--- config.mk ---
export PLATFORM = ihp-sg13g2
export DESIGN_NAME = wb_merge_unit
export DESIGN_NICKNAME = d
export VERILOG_FILES = /design/src/rtl/wb_pkg.sv /design/src/rtl/wb_acc_fifo.sv /design/src/rtl/wb_merge_unit.sv
export SDC_FILE = /design/constraint.sdc
export NUM_CORES = 1
export LEC_CHECK = 0
export ABC_AREA = 1
export BUFFER_PORTS_ARGS = -buffer_cell sg13g2_buf_2
export CAP_MARGIN = 20
export CORE_UTILIZATION = 40
export CTS_CLUSTER_SIZE = 7
export DETAILED_ROUTE_END_ITERATION = 16
export GPL_TIMING_DRIVEN = 0
export SYNTH_ARGS = -nofsm -noshare
export SYNTH_HDL_FRONTEND = slang
export SYNTH_SLANG_ARGS = --single-unit
--- constraint.sdc ---
create_clock -name Clk -period 1.6 [get_ports Clk]
set_input_delay 0.08 -clock Clk [delete_from_list [all_inputs] [get_ports Clk]]
set_output_delay 0.08 -clock Clk [all_outputs]
set_load 0.02 [all_outputs]
--- src/rtl/wb_pkg.sv ---
// Shared types and helpers for the writeback merge unit.
package wb_pkg;

  localparam int WB_SRC_PIPE = 0;
  localparam int WB_DW       = 32;
  localparam int WB_AW       = 5;

  // One buffered accelerator result at the default port widths.
  typedef struct packed {
    logic [WB_AW-1:0] regAddr;
    logic [WB_DW-1:0] data;
  } wbEntry_t;

  function automatic int src_w(input int numAcc);
    return $clog2(numAcc + 1);
  endfunction

endpackage

--- src/rtl/wb_acc_fifo.sv ---
// Per-channel result FIFO: synchronous push/pop, registered occupancy count.
module wb_acc_fifo #(
  parameter int DW    = 32,
  parameter int AW    = 5,
  parameter int DEPTH = 4
) (
  input  logic          clk,
  input  logic          rst,
  input  logic          push,
  input  logic          pop,
  input  logic [DW-1:0] pushData,
  input  logic [AW-1:0] pushReg,
  output logic [DW-1:0] popData,
  output logic [AW-1:0] popReg,
  output logic          full,
  output logic          empty
);

  localparam int PW = $clog2(DEPTH);

  logic [AW+DW-1:0] mem [DEPTH];
  logic [PW-1:0]    wrPtr;
  logic [PW-1:0]    rdPtr;
  logic [PW:0]      count;
  logic             doPush;
  logic             doPop;

  assign full   = (count == (PW+1)'(DEPTH));
  assign empty  = (count == '0);
  assign doPush = push && !full;
  assign doPop  = pop && !empty;
  assign {popReg, popData} = mem[rdPtr];

  always_ff @(posedge clk) begin
    if (rst) begin
      wrPtr <= '0;
      rdPtr <= '0;
      count <= '0;
    end else begin
      if (doPush) wrPtr <= wrPtr + 1'b1;
      if (doPop)  rdPtr <= rdPtr + 1'b1;
      case ({doPush, doPop})
        2'b10:   count <= count + 1'b1;
        2'b01:   count <= count - 1'b1;
        default: count <= count;
      endcase
    end
  end

  // Storage is never reset; a flush only rewinds the pointers.
  always_ff @(posedge clk) begin
    if (doPush) mem[wrPtr] <= {pushReg, pushData};
  end

endmodule

--- src/rtl/wb_merge_unit.sv ---
// Writeback merge: pipeline writes win, buffered accelerator results drain round-robin.
module wb_merge_unit
  import wb_pkg::*;
#(
  parameter int DW      = 32,
  parameter int AW      = 5,
  parameter int NUM_ACC = 2,
  parameter int DEPTH   = 4
) (
  input  logic                        Clk,
  input  logic                        Reset,
  input  logic [DW-1:0]               MEM_WB_ReadData,
  input  logic [DW-1:0]               MEM_WB_ALUResult,
  input  logic                        MEM_WB_MemtoReg,
  input  logic                        MEM_WB_RegWrite,
  input  logic [AW-1:0]               MEM_WB_WriteReg,
  input  logic [NUM_ACC-1:0]          acc_valid,
  input  logic [NUM_ACC*DW-1:0]       acc_data,
  input  logic [NUM_ACC*AW-1:0]       acc_reg,
  output logic [NUM_ACC-1:0]          acc_ready,
  output logic [DW-1:0]               WB_WriteData,
  output logic [AW-1:0]               WB_WriteReg,
  output logic                        WB_RegWrite,
  output logic [src_w(NUM_ACC)-1:0]   WB_Source,
  output logic                        acc_pending
);

  localparam int SW    = src_w(NUM_ACC);
  localparam int PTR_W = (NUM_ACC > 1) ? $clog2(NUM_ACC) : 1;

  logic [NUM_ACC-1:0] fifoFull;
  logic [NUM_ACC-1:0] fifoEmpty;
  logic [NUM_ACC-1:0] push;
  logic [NUM_ACC-1:0] pop;
  logic [DW-1:0]      popData [NUM_ACC];
  logic [AW-1:0]      popReg  [NUM_ACC];
  logic               slotTaken;
  logic               grantValid;
  logic [PTR_W-1:0]   grantIdx;
  logic [PTR_W-1:0]   rrPtr;

  assign slotTaken   = MEM_WB_RegWrite && (MEM_WB_WriteReg != '0);
  assign acc_ready   = ~fifoFull;
  assign push        = acc_valid & acc_ready;
  assign acc_pending = |(~fifoEmpty);

  for (genvar c = 0; c < NUM_ACC; c++) begin : gAcc
    wb_acc_fifo #(.DW(DW), .AW(AW), .DEPTH(DEPTH)) uFifo (
      .clk      (Clk),
      .rst      (Reset),
      .push     (push[c]),
      .pop      (pop[c]),
      .pushData (acc_data[c*DW +: DW]),
      .pushReg  (acc_reg[c*AW +: AW]),
      .popData  (popData[c]),
      .popReg   (popReg[c]),
      .full     (fifoFull[c]),
      .empty    (fifoEmpty[c])
    );
  end

  // First non-empty channel at or after the round-robin pointer.
  always_comb begin
    int idx;
    idx        = 0;
    grantValid = 1'b0;
    grantIdx   = '0;
    for (int k = 0; k < NUM_ACC; k++) begin
      idx = (int'(rrPtr) + k) % NUM_ACC;
      if (!grantValid && !fifoEmpty[PTR_W'(idx)]) begin
        grantValid = 1'b1;
        grantIdx   = PTR_W'(idx);
      end
    end
  end

  always_comb begin
    pop = '0;
    if (!slotTaken && grantValid) pop[grantIdx] = 1'b1;
  end

  // Output register stage
  always_ff @(posedge Clk) begin
    if (Reset) begin
      WB_RegWrite  <= 1'b0;
      WB_WriteReg  <= '0;
      WB_WriteData <= '0;
      WB_Source    <= '0;
      rrPtr        <= '0;
    end else if (slotTaken) begin
      WB_RegWrite  <= 1'b1;
      WB_WriteReg  <= MEM_WB_WriteReg;
      WB_WriteData <= MEM_WB_MemtoReg ? MEM_WB_ReadData : MEM_WB_ALUResult;
      WB_Source    <= SW'(WB_SRC_PIPE);
    end else if (grantValid) begin
      WB_RegWrite  <= (popReg[grantIdx] != '0);
      WB_WriteReg  <= popReg[grantIdx];
      WB_WriteData <= popData[grantIdx];
      WB_Source    <= SW'(grantIdx) + 1'b1;
      rrPtr        <= (grantIdx == PTR_W'(NUM_ACC - 1)) ? '0 : grantIdx + 1'b1;
    end else begin
      WB_RegWrite  <= 1'b0;
    end
  end

endmodule

## Yosys cells after proc, flatten, opt, wreduce, memory -nomap -nowiden

Memory sizes are Yosys's and may differ from the RTL's. A register that Yosys moved wholly into a read port is not among the register bits.
Cells that the tools add are included.

- Bits of input ports: 149
- Logic and storage cells: 99
- RAM bits: 296
- Memories kept: 2
- Register bits after elaboration: 55
- Output and inout bits: 43

- Reductions and logical operators: 24
- Bitwise operators: 5
- $lt $le $gt $ge: 5
- Muxes and demuxes: 35
- $add $sub $neg: 11
- Eq/ne operators: 6

Memories:

| name | words | width | rd ports | clocked after Yosys merged registers in | write ports | line | RTL |
|---|---|---|---|---|---|---|---|
| gAcc[0].uFifo.mem | 4 | 37 | 1 | 1 | 1 | wb_acc_fifo.sv:21 | `logic [AW+DW-1:0] mem [DEPTH];` |
| gAcc[1].uFifo.mem | 4 | 37 | 1 | 1 | 1 | wb_acc_fifo.sv:21 |  |

Operators with widths:

| cell | count |
|---|---|
| two-way mux 32 bit | 6 |
| two-way mux 5 bit | 5 |
| two-way mux 1 bit | 16 |
| case mux 3 bit (2 select lines) | 2 |
| two-way mux 2 bit | 5 |
| nonzero test 5 bit | 2 |
| adder 2 x 1 -> 2 bit (second input constant) | 4 |
| logical AND 1 bit | 8 |
| adder 3 x 1 -> 3 bit (second input constant) | 2 |
| == test 3 bit (second input constant) | 2 |
| zero test 1 bit | 6 |
| zero test 3 bit | 2 |
| less-than comparator 1 x 3 -> 1 bit (second input constant) | 2 |
| nonzero test 2 bit | 3 |
| subtractor 3 x 1 -> 3 bit (second input constant) | 2 |
| == test 2 x 1 -> 1 bit (second input constant) | 2 |
| == test 2 bit (second input constant) | 2 |
| NOT 2 bit | 2 |
| OR reduction 2 bit | 2 |
| adder 1 bit (second input constant) | 2 |
| adder 1 x 1 -> 2 bit (second input constant) | 1 |
| AND 2 bit | 1 |
| greater-or-equal comparator 2 bit (second input constant) | 1 |
| less-than comparator 1 x 2 -> 1 bit (second input constant) | 1 |
| 5 further kinds | 5 |

## Longest topological paths before layout

Gate-level depths: netlist of run 1.

- Depth in word-level cells: 15
- Gate-level depth with buffers: 11
- Mapped depth without buffers: 10

## By module

A second synthesis of run 1 with hierarchy kept.

- Cell total of the unflattened synthesis: 2111
- Area, all modules: 32438.7 µm²

By module, submodules not included:

| module | area an instance (µm²) | cells an instance | instances | seq. area each (µm²) |
|---|---|---|---|---|
| wb_acc_fifo | 13136.7 | 787 | 2 | 7691.2 |
| wb_merge_unit | 6165.3 | 537 | 1 | 2008.5 |

## Worst setup path after synthesis of run 1

No wires, ideal clock.

- Kind: register to register
- Start point: register gAcc[0].uFifo.count[0]
- End point: memory gAcc[0].uFifo.mem[0][10] (netlist name)
- Data arrival time: 1.005 ns
- Library setup time: 0.128 ns
- Cell stages (with the launch flop): 12
- Buffers on the path: 4
- Required time: 1.472 ns
- Period minus slack after synthesis: 1.132 ns
- Setup slack: 0.468 ns
- Cell sequence: dfrbpq_1 buf_8 nor2_1 nand2_1 nand2_2 inv_2 nand3_1 buf_2 buf_8 buf_2 nand2_1 o21ai_1

- Longest elaborated chain between the ends: 6
- Elaborated cells between the ends (all ways): 7
- Those cells by class: eq/ne: 1; mux: 2; bitwise: 2; reduce/logical: 2

RTL lines:

| item | line | RTL |
|---|---|---|
| start: declaration | wb_acc_fifo.sv:24 | `logic [PW:0] count;` |
| start signal: assignment | wb_acc_fifo.sv:43 | `2'b10: count <= count + 1'b1;` |
| start signal: assignment | wb_acc_fifo.sv:44 | `2'b01: count <= count - 1'b1;` |
| start signal: assignment | wb_acc_fifo.sv:45 | `default: count <= count;` |
| == test 3 bit | wb_acc_fifo.sv:28 | `assign full = (count == (PW+1)'(DEPTH));` |
| NOT 2 bit | wb_merge_unit.sv:43 | `assign acc_ready = ~fifoFull;` |
| net acc_ready[0] | wb_merge_unit.sv:20 | `output logic [NUM_ACC-1:0] acc_ready,` |
| AND 2 bit | wb_merge_unit.sv:44 | `assign push = acc_valid & acc_ready;` |
| logical AND 1 bit | wb_acc_fifo.sv:30 | `assign doPush = push && !full;` |
| two-way mux 1 bit | wb_acc_fifo.sv:52 | `if (doPush) mem[wrPtr] <= {pushReg, pushData};` |
| two-way mux 1 bit (not written as such) | wb_acc_fifo.sv:52 |  |
| end: declaration | wb_acc_fifo.sv:21 |  |

The timed path passes the listed nets, and every way through them passes these cells.

==> impl_metrics.env, run 1 <==
export IMPL_status="completed"
export IMPL_die_height_um=315
export IMPL_leakagePower_nw=2530
export IMPL_place_congestion=0.482
export IMPL_grt_use_total_pct=11.4
export IMPL_whs_ps=43.5
export IMPL_fp_dieArea_um2=98900
export IMPL_skew_ps=9.22
export IMPL_total_power_mw=32.3
export IMPL_drv_slew=0
export IMPL_ant_nets=0
export IMPL_layout_commonest_cell="o21ai_1"
export IMPL_syn_instance_count=1983
export IMPL_drv_cap=0
export IMPL_synth_seq_cells=355
export IMPL_critPathLaunchType="register"
export IMPL_fin_util_pct=52.6
export IMPL_finalCritPeriodShare_pct=96.4
export IMPL_placed_area_um2=36500
export IMPL_critPathArrivalTime_ps=1700
export IMPL_initial_core_util_pct=40.6
export IMPL_antenna_found_initial=0
export IMPL_final_cell_mix="447 x o21ai_1, 355 x tiehi, 353 x dfrbpq_1"
export IMPL_routed_via_count=16200
export IMPL_cts_clk_slew_worst_paths_ps=20
export IMPL_grt_overflow_total=0
export IMPL_metal3_usage_pct=18.1
export IMPL_grt_first_pass_wirelength_mm=126
export IMPL_routed_wl_mm=88.8
export IMPL_slew_headroom_pct=78.4
export IMPL_coreArea_um2=77000
export IMPL_nets=2895
export IMPL_wire_per_inst_um=32.3
export IMPL_setup_viol=0
export IMPL_clock_sinks=355
export IMPL_stdcell_count=2750
export IMPL_design_area_um2=40400
export IMPL_cts_made_buffers=60
export IMPL_crit_fanout=8
export IMPL_taps=0
export IMPL_grt_metal2_usage_pct=28.5
export IMPL_min_to="gAcc[0].uFifo.mem[2][4]$_DFFE_PP_"
export IMPL_tritoncts="built"
export IMPL_syn2layout_area_growth_pct=29.4
export IMPL_finalSetupTns_ps=0
export IMPL_r2r_cells=10
export IMPL_pin_count=192
export IMPL_layout_drive_gt1_share_pct=17.7
export IMPL_worst_setup_path_type="register to register"
export IMPL_drc=0
export IMPL_fmax_mhz=648
export IMPL_vdd_ir_drop_max_v=0.0117
export IMPL_yosysUniqueCellTypes=28
export IMPL_grt_busiest_layer="Metal2"
export IMPL_netlist_area_um2=31300
export IMPL_grt_pass1_vias=16000
export IMPL_htreeDepth=3
export IMPL_diodes=0
export IMPL_hold_start="acc_data[4]"
export IMPL_clk_latency_ps=290
export IMPL_yosys_warnings=1
export IMPL_num_rows=73
export IMPL_hpwl_mm=70.4
export IMPL_fin_ws_ps=57.5
export IMPL_reg2reg_slack_ps=60
export IMPL_root_buffer="buf_16"
export IMPL_cp_data_required_time_ps=1760
export IMPL_syn_avg_cell_area_um2=15.8
export IMPL_dieWidth_um=315
export IMPL_tightest_slew_ps=543
export IMPL_whs_path_depth=3
export IMPL_worstReg2RegEnd="WB_WriteData[0]$_SDFFE_PP0P_"
export IMPL_dp_cells=2663
export IMPL_post_place_ws_ps=-646
export IMPL_min_period_ps=1540
export IMPL_power_density_nw_per_um2=800
export IMPL_final_hold_viol_count=0
export IMPL_routed_via_density=5.88
export IMPL_seq_area_frac_synth_pct=55.6
export IMPL_drt_first_pass_iters=5
export IMPL_worstHoldPathType="input port to register"
export IMPL_grtUsagemetal4_pct=0.233
export IMPL_end_kind="register"
export IMPL_port_buffers=189
export IMPL_drt_iter0_markers=1050
export IMPL_grt_max_degree=9
export IMPL_clock_path_buffers=3
export IMPL_drv_fanout=0
-- worst max-delay path by stage --
stage	end	slack, ps	depth (start not counted)
final	WB_WriteData[0]$_SDFFE_PP0P_	60	10
after floorplan	gAcc[0].uFifo.mem[0][10]$_DFFE_PP_	470	11
after global routing	gAcc[0].uFifo.mem[0][15]$_DFFE_PP_	-1	12
after CTS	WB_WriteData[0]$_SDFFE_PP0P_	1	9
after detailed placement	WB_WriteData[0]$_SDFFE_PP0P_	-650	11
after global placement	WB_WriteData[20]$_SDFFE_PP0P_	-20	7
-- registers in the layout (all words and copies together), names as in the netlist, named ones only --
register	cells
gAcc.uFifo.wrPtr	4
rrPtr	1
WB_Source	2
WB_WriteData	32
WB_RegWrite	1
gAcc.uFifo.count	6
gAcc.uFifo.rdPtr	4
WB_WriteReg	5
gAcc.uFifo.mem	296
-- metal layers --
metal,up-vias,wire length [um]
Metal1,8003,-
Metal2,7554,46000
Metal3,588,38200
Metal4,18,4520
Metal5,-,126
-- where the power goes --
part / total, mW / switching (mW) / internal [mW]
sequential: 16.9 / 0.970 / 15.9
clock: 8.76 / 2.86 / 5.90
combinational: 6.71 / 4.23 / 2.48
total: 32.3 / 8.06 / 24.3
-- cells in the mapped netlist --
cell type	instances	area [um^2]
o21ai_1	447	4060
dfrbpq_1	355	17400
nand2_1	348	2530
inv_1	213	1160
a21oi_1	171	1550
nor2_1	73	530
buf_2	66	599
buf_1	52	377
nand3_1	49	445
a22oi_1	40	434
mux2_1	32	581
nand2b_1	25	227
nor3_1	25	227
nor2b_1	17	154
buf_4	15	218
buf_8	12	283
nand3b_1	11	140
nand2_2	6	65.3
or3_1	6	76.2
inv_2	5	36.3
nor2_2	4	43.5
a21o_1	3	38.1
nand4_1	2	21.8
xnor2_1	2	29.0
inv_4	1	10.9
nor3_2	1	16.3
tiehi	1	7.26
xor2_1	1	14.5
-- layout make-up --
cell class / count / area (um^2)
fillers: 4390 / 36500
flip-flops and latches: 355 / 17400
multi-input cells: 1263 / 11300
repair buffers: 349 / 3540
clock buffers: 65 / 2950
tie cells: 355 / 2580
plain buffers: 143 / 1490
inverters: 219 / 1210
clock inverters: 1 / 7.26
-- cell families (layout without fill, tap and decap cells) --
kind of cell           count (synthesis)  count (layout)  synth area share (%)
buffers and inverters                364             777                  8.59
AND/OR/NAND/NOR                      567             567                  14.3
other                                  1             355                0.0232
XOR/XNOR                               3               3                 0.139
flip-flops                           355             355                  55.6
multiplexers                          32              32                  1.86
AO/OA/AOI/OAI                        661             661                  19.4
-- repair_timing --
action | 4_1_cts | 5_1_grt
pin swaps | 14 | 11
setup buffers | 3 | 1
endpoints found under the hold margin | 45 | 1
resized for setup | 103 | 74
hold buffers | 18 | 1
gates cloned | 0 | 0
endpoints found under the setup margin | 269 | 254
-- worst max-delay path, stage by stage (launching register included) --
cell and delay (ps):
dfrbpq_2 220, buf_8 110, inv_2 50, buf_1 120, buf_2 180, nor2_1 60
o21ai_1 250, nor2_2 100, nor3_2 170, nor2b_1 70, nor2_1 70
(Power assumes the default switching activity.)
==> run 2, diff against run 1 <==
Settings changed: REMOVE_ABC_BUFFERS set to 1.
==> run 2 against run 1 <==
Count of clock-buffer cells in the layout is the same. Utilization shrank 1.2 points. Critical path type is now input port to register. Sequential power is essentially flat. Non-clock buffer count shrank 52. Wire length shrank 14%. Setup slack lost 6.5 ps. Power shrank 2.8%.
==> impl_metrics.env, run 2 (synthesis gave the netlist of run 1 again) <==
export IMPL_status="completed"
export IMPL_final_hold_viol_count=0
export IMPL_routed_via_density=5.62
export IMPL_fp_dieArea_um2=98900
export IMPL_reg2reg_slack_ps=80
export IMPL_grt_use_total_pct=9.96
export IMPL_design_area_um2=39500
export IMPL_cp_data_required_time_ps=1760
export IMPL_layout_commonest_cell="o21ai_1"
export IMPL_die_height_um=315
export IMPL_grt_first_pass_wirelength_mm=113
export IMPL_reg_largest_list="gAcc.uFifo.mem (296), WB_WriteData (32), gAcc.uFifo.count (6)"
export IMPL_worstPathBufferInverterCount=5
export IMPL_power_density_nw_per_um2=797
export IMPL_port_buffers=191
export IMPL_min_period_ps=1550
export IMPL_wire_per_inst_um=28.3
export IMPL_hpwl_mm=60.4
export IMPL_worst_setup_path_type="input port to register"
export IMPL_slew_headroom_pct=83.0
export IMPL_largest_register_ffs=296
export IMPL_whs_path_depth=3
export IMPL_routed_wl_mm=76.3
export IMPL_leakagePower_nw=2570
export IMPL_nets=2843
export IMPL_place_congestion=0.497
export IMPL_taps=0
export IMPL_cts_made_buffers=60
export IMPL_top_layer="Metal5"
export IMPL_critPathLaunchType="input port"
export IMPL_hold_start="acc_data[47]"
export IMPL_drv_slew=0
export IMPL_total_power_mw=31.5
export IMPL_ant_nets=0
export IMPL_initial_core_util_pct=40.6
export IMPL_clock_path_buffers=3
export IMPL_drt_iter0_markers=802
export IMPL_worstPathCellList="buf_2 -> nor2_1 -> nand3_1 -> nand2_2 -> inv_4 -> buf_1 -> buf_1 -> buf_2 -> nand2b_1 -> nand3_1 -> nand2_1"
export IMPL_drv_fanout=0
export IMPL_fmax_mhz=646
export IMPL_grt_overflow_total=0
export IMPL_worstReg2RegEnd="gAcc[1].uFifo.mem[2][17]$_DFFE_PP_"
export IMPL_syn2layout_area_growth_pct=26.3
export IMPL_htreeDepth=3
export IMPL_cpPeakStageDelay_ps=310
export IMPL_drc=0
export IMPL_clk_latency_ps=290
export IMPL_grt_max_degree=9
export IMPL_min_to="gAcc[1].uFifo.mem[1][15]$_DFFE_PP_"
export IMPL_critPathArrivalTime_ps=1710
export IMPL_regMostFlops="gAcc.uFifo.mem"
export IMPL_n_fill_cell=4415
export IMPL_register_area_um2=17400
export IMPL_crit_fanout=8
export IMPL_end_kind="register"
export IMPL_metal2_length_mm=39.6
export IMPL_skew_ps=10.0
export IMPL_r2r_cells=11
export IMPL_tritoncts="built"
export IMPL_dr_wl_metal4_mm=1.98
export IMPL_finalCritPeriodShare_pct=96.8
export IMPL_coreArea_um2=77000
export IMPL_finalSetupTns_ps=0
export IMPL_pin_count=192
export IMPL_grt_pass1_vias=15400
export IMPL_clock_sinks=355
export IMPL_critical_path_top_delay_family="buffers and inverters"
export IMPL_drt_first_pass_iters=4
export IMPL_diodes=0
export IMPL_routed_via_count=15200
export IMPL_drv_cap=0
export IMPL_dieWidth_um=315
export IMPL_num_rows=73
export IMPL_antenna_found_initial=0
export IMPL_placed_area_um2=35700
export IMPL_r2r_start="gAcc[1].uFifo.count[0]$_SDFFE_PP0P_"
export IMPL_setup_viol=0
export IMPL_cts_clk_slew_worst_paths_ps=20
export IMPL_layout_drive_gt1_share_pct=14.4
export IMPL_metal3_wirelength_mm=34.7
export IMPL_tightest_slew_ps=426
export IMPL_vdd_ir_drop_max_v=0.0277
export IMPL_final_cell_mix="447 x o21ai_1, 355 x tiehi, 354 x dfrbpq_1"
export IMPL_multiInputGateArea_um2=11200
export IMPL_root_buffer="buf_16"
export IMPL_worstHoldPathType="input port to register"
export IMPL_worst_path_max_delay_cell="buf_1"
run 2: cell type report:
class | instances | share of cell area (%)
sequential | 355 | 44.0
multi-input combinational | 1263 | 28.4
timing repair buffer | 440 | 10.4
clock buffer | 65 | 7.47
tie | 355 | 6.53
inverter | 219 | 3.10
clock inverter | 1 | 0.0184
run 2: worst max-delay path by stage:
stage,slack (ps),startpoint,cells after the start,to
3_5_place_dp,-640,register,14,WB_RegWrite$_SDFF_PP0_
2_1_floorplan,-1120,register,7,WB_RegWrite$_SDFF_PP0_
5_1_grt,-30,register,12,WB_WriteReg[1]$_SDFFE_PP0P_
6_report,50,MEM_WB_WriteReg[2],11,WB_WriteReg[1]$_SDFFE_PP0P_
3_3_place_gp,-2850,register,6,WB_WriteData[24]$_SDFFE_PP0P_
4_1_cts,0.6,gAcc[0].uFifo.count[0]$_SDFFE_PP0P_,11,gAcc[0].uFifo.mem[0][1]$_DFFE_PP_
run 2: metrics by stage:
step	setup WS, ps	hold WS (ps)	std cells	util, %
after global placement	-2850	276	2383	44.3
final	51.0	38.4	2698	51.3
after floorplan	-1120	133	2192	-
after detailed placement	-637	281	2607	46.4
after CTS	0.598	0.360	2695	51.0
after global routing	-25.9	4.38	2698	51.3
run 2: power breakdown:
group          total [mW]  switching (mW)  internal (mW)
logic                5.86            3.64           2.22
clock network        8.76            2.86           5.90
registers            16.8           0.919           15.9
run 2: repair_timing:
action	4_1_cts	5_1_grt
endpoints found under the hold margin	41	0
endpoints found under the setup margin	107	136
resized for setup	82	54
hold buffers	22	0
pin swaps	3	6
setup buffers	7	6
run 2: routing by layer:
layer   global-route usage [%]  up-vias
Metal1                       -     7890
Metal2                    23.8     6969
Metal3                    16.6      286
Metal4                  0.0689        8
Metal5                       0        -
run 2: worst reg2reg max path: cells and delay by family (launching register included):
kind | cells | stage delay (ps)
DFF | 1 | 190
buffers and inverters | 5 | 670
and+or+nand+nor | 5 | 460
AOI/OAI and AO/OA | 1 | 50
==> run 3, diff against run 2 <==
Settings changed: CTS_BUF_LIST set to sg13g2_buf_4, RECOVER_POWER set to 25.
==> run 3 against run 2 <==
The flow now finishes with violations (max-fanout violations). Design area rose by 1.4%. Via count up 4.5%. Flip-flop and latch count stayed put. Critical path depth decreased by 2. Cell count up 6.8%. Sequential power about the same. Count of clock-buffer cells in the layout up 32. Largest cell class unchanged. Highest routed layer unchanged.
==> impl_metrics.env, run 3 (synthesis gave the netlist of run 1 again) <==
export IMPL_worstReg2RegEnd="WB_WriteData[23]$_SDFFE_PP0P_"
export IMPL_layout_drive_gt1_share_pct=13.3
export IMPL_rsz0062_at_grt="false"
export IMPL_status="complete, but fails checks"
export IMPL_drc=0
export IMPL_ant_nets=0
export IMPL_grt_max_degree=17
export IMPL_finalCritPeriodShare_pct=94.7
export IMPL_crit_end="WB_WriteData[23]$_SDFFE_PP0P_"
export IMPL_clk_latency_ps=460
export IMPL_stdcell_count=2881
export IMPL_largest_register_ffs=296
export IMPL_leakagePower_nw=2500
export IMPL_critPathLaunchType="register"
export IMPL_coreArea_um2=77000
export IMPL_initial_core_util_pct=40.6
export IMPL_clock_path_buffers=3
export IMPL_routed_wl_mm=78.0
export IMPL_dieWidth_um=315
export IMPL_post_place_ws_ps=-637
export IMPL_antenna_found_initial=1
export IMPL_fin_ws_ps=85.5
export IMPL_root_buffer="buf_4"
export IMPL_regMostFlops="gAcc.uFifo.mem"
export IMPL_die_height_um=315
export IMPL_drv_slew=0
export IMPL_placed_area_um2=35700
export IMPL_layout_commonest_cell="o21ai_1"
export IMPL_reg2reg_slack_ps=90
export IMPL_worst_setup_path_type="register to register"
export IMPL_cts_made_buffers=83
export IMPL_fin_util_pct=52.0
export IMPL_pin_count=192
export IMPL_design_area_um2=40000
export IMPL_drt_iter0_markers=947
export IMPL_drv_cap=0
export IMPL_hpwl_mm=60.4
export IMPL_taps=0
export IMPL_tritoncts="built"
export IMPL_grt_pass1_vias=16200
export IMPL_port_buffers=191
export IMPL_skew_ps=24.3
export IMPL_routed_via_count=15800
export IMPL_diodes=0
export IMPL_place_congestion=0.497
export IMPL_htreeDepth=4
export IMPL_cp_data_required_time_ps=1910
export IMPL_routed_via_density=5.49
export IMPL_tightest_slew_ps=458
export IMPL_num_rows=73
export IMPL_power_density_nw_per_um2=684
export IMPL_cts_clk_slew_worst_paths_ps=50
export IMPL_final_hold_viol_count=0
export IMPL_dp_cells=2607
export IMPL_end_kind="register"
export IMPL_crit_fanout=8
export IMPL_r2r_cells=9
export IMPL_vdd_ir_drop_max_v=0.0172
export IMPL_drv_fanout=1
export IMPL_syn2layout_area_growth_pct=28.1
export IMPL_grt_use_total_pct=10.2
export IMPL_grt_overflow_total=0
export IMPL_grt_first_pass_wirelength_mm=116
export IMPL_clock_sinks=355
export IMPL_fp_dieArea_um2=98900
export IMPL_worstHoldPathType="input port to register"
export IMPL_drt_first_pass_iters=5
export IMPL_min_period_ps=1510
export IMPL_nets=2984
export IMPL_violations="max-fanout violations"
export IMPL_slew_headroom_pct=81.7
export IMPL_critPathArrivalTime_ps=1830
export IMPL_final_cell_mix="447 x o21ai_1, 355 x tiehi, 354 x dfrbpq_1"
export IMPL_reg_largest_list="gAcc.uFifo.mem (296), WB_WriteData (32), gAcc.uFifo.count (6)"
export IMPL_setup_viol=0
export IMPL_fmax_mhz=660
export IMPL_wire_per_inst_um=27.1
==> run 3: worst max-delay path, cell delays in order (launching register included) <==
cell and delay, ps:
dfrbpq_1 230, buf_2 140, buf_2 140, buf_2 160, buf_2 160, o21ai_1 80
o21ai_1 150, nor2_2 100, or3_1 150, a21oi_1 70
==> run 3: timing repair <==
item | CTS | global route
endpoints found under the setup margin | 110 | 137
hold buffers | 144 | 0
pin swaps | 3 | 4
resized for setup | 82 | 62
setup buffers | 6 | 4
hold endpoints to repair | 337 | 0
==> run 3: worst min path at each step <==
stage | to | cells past startpoint | from | slack, ps
finish | WB_WriteData[14]$_SDFFE_PP0P_ | 5 | MEM_WB_ReadData[14] | 50
global route | WB_WriteData[14]$_SDFFE_PP0P_ | 5 | MEM_WB_ALUResult[14] | 9
CTS | WB_WriteData[14]$_SDFFE_PP0P_ | 5 | MEM_WB_ReadData[14] | 20
detailed placement | gAcc[0].uFifo.mem[3][32]$_DFFE_PP_ | 2 | gAcc[0].uFifo.mem[3][32]$_DFFE_PP_ | 280
global placement | gAcc[0].uFifo.mem[3][28]$_DFFE_PP_ | 2 | gAcc[0].uFifo.mem[3][28]$_DFFE_PP_ | 280
floorplan | WB_WriteData[10]$_SDFFE_PP0P_ | 1 | Reset | 130
==> run 3: layout make-up <==
cell class | count | area [um^2]
Tie cell | 355 | 2580
Sequential cell | 355 | 17400
Inverter | 219 | 1230
Fill cell | 4492 | 36900
Clock inverter | 34 | 191
Clock buffer | 97 | 1410
Multi-Input combinational cell | 1263 | 11200
Timing Repair Buffer | 558 | 6010
==> run 3: stage by stage <==
stage / setup TNS [ps] / total power, mW / hold WS (ps)
after global routing: 0 / 28.7 / 9.25
after floorplan: -179790 / 20.1 / 133
after global placement: -542950 / 22.0 / 276
final: 0 / 27.4 / 47.5
after detailed placement: -21730 / 22.4 / 281
after CTS: -0.303 / 27.3 / 15.4
==> run 3: report_power, final <==
part / switching [mW] / internal [mW]
clock: 2.34 / 2.28
combinational: 3.67 / 2.32
sequential: 0.921 / 15.8
==> run 3: per-layer routing <==
layer | wire length [um] | global-route usage [%] | vias up
Metal5 | 6 | 0 | -
Metal4 | 2760 | 0.202 | 4
Metal3 | 35200 | 16.8 | 360
Metal2 | 40100 | 24.7 | 7258
Metal1 | - | - | 8206
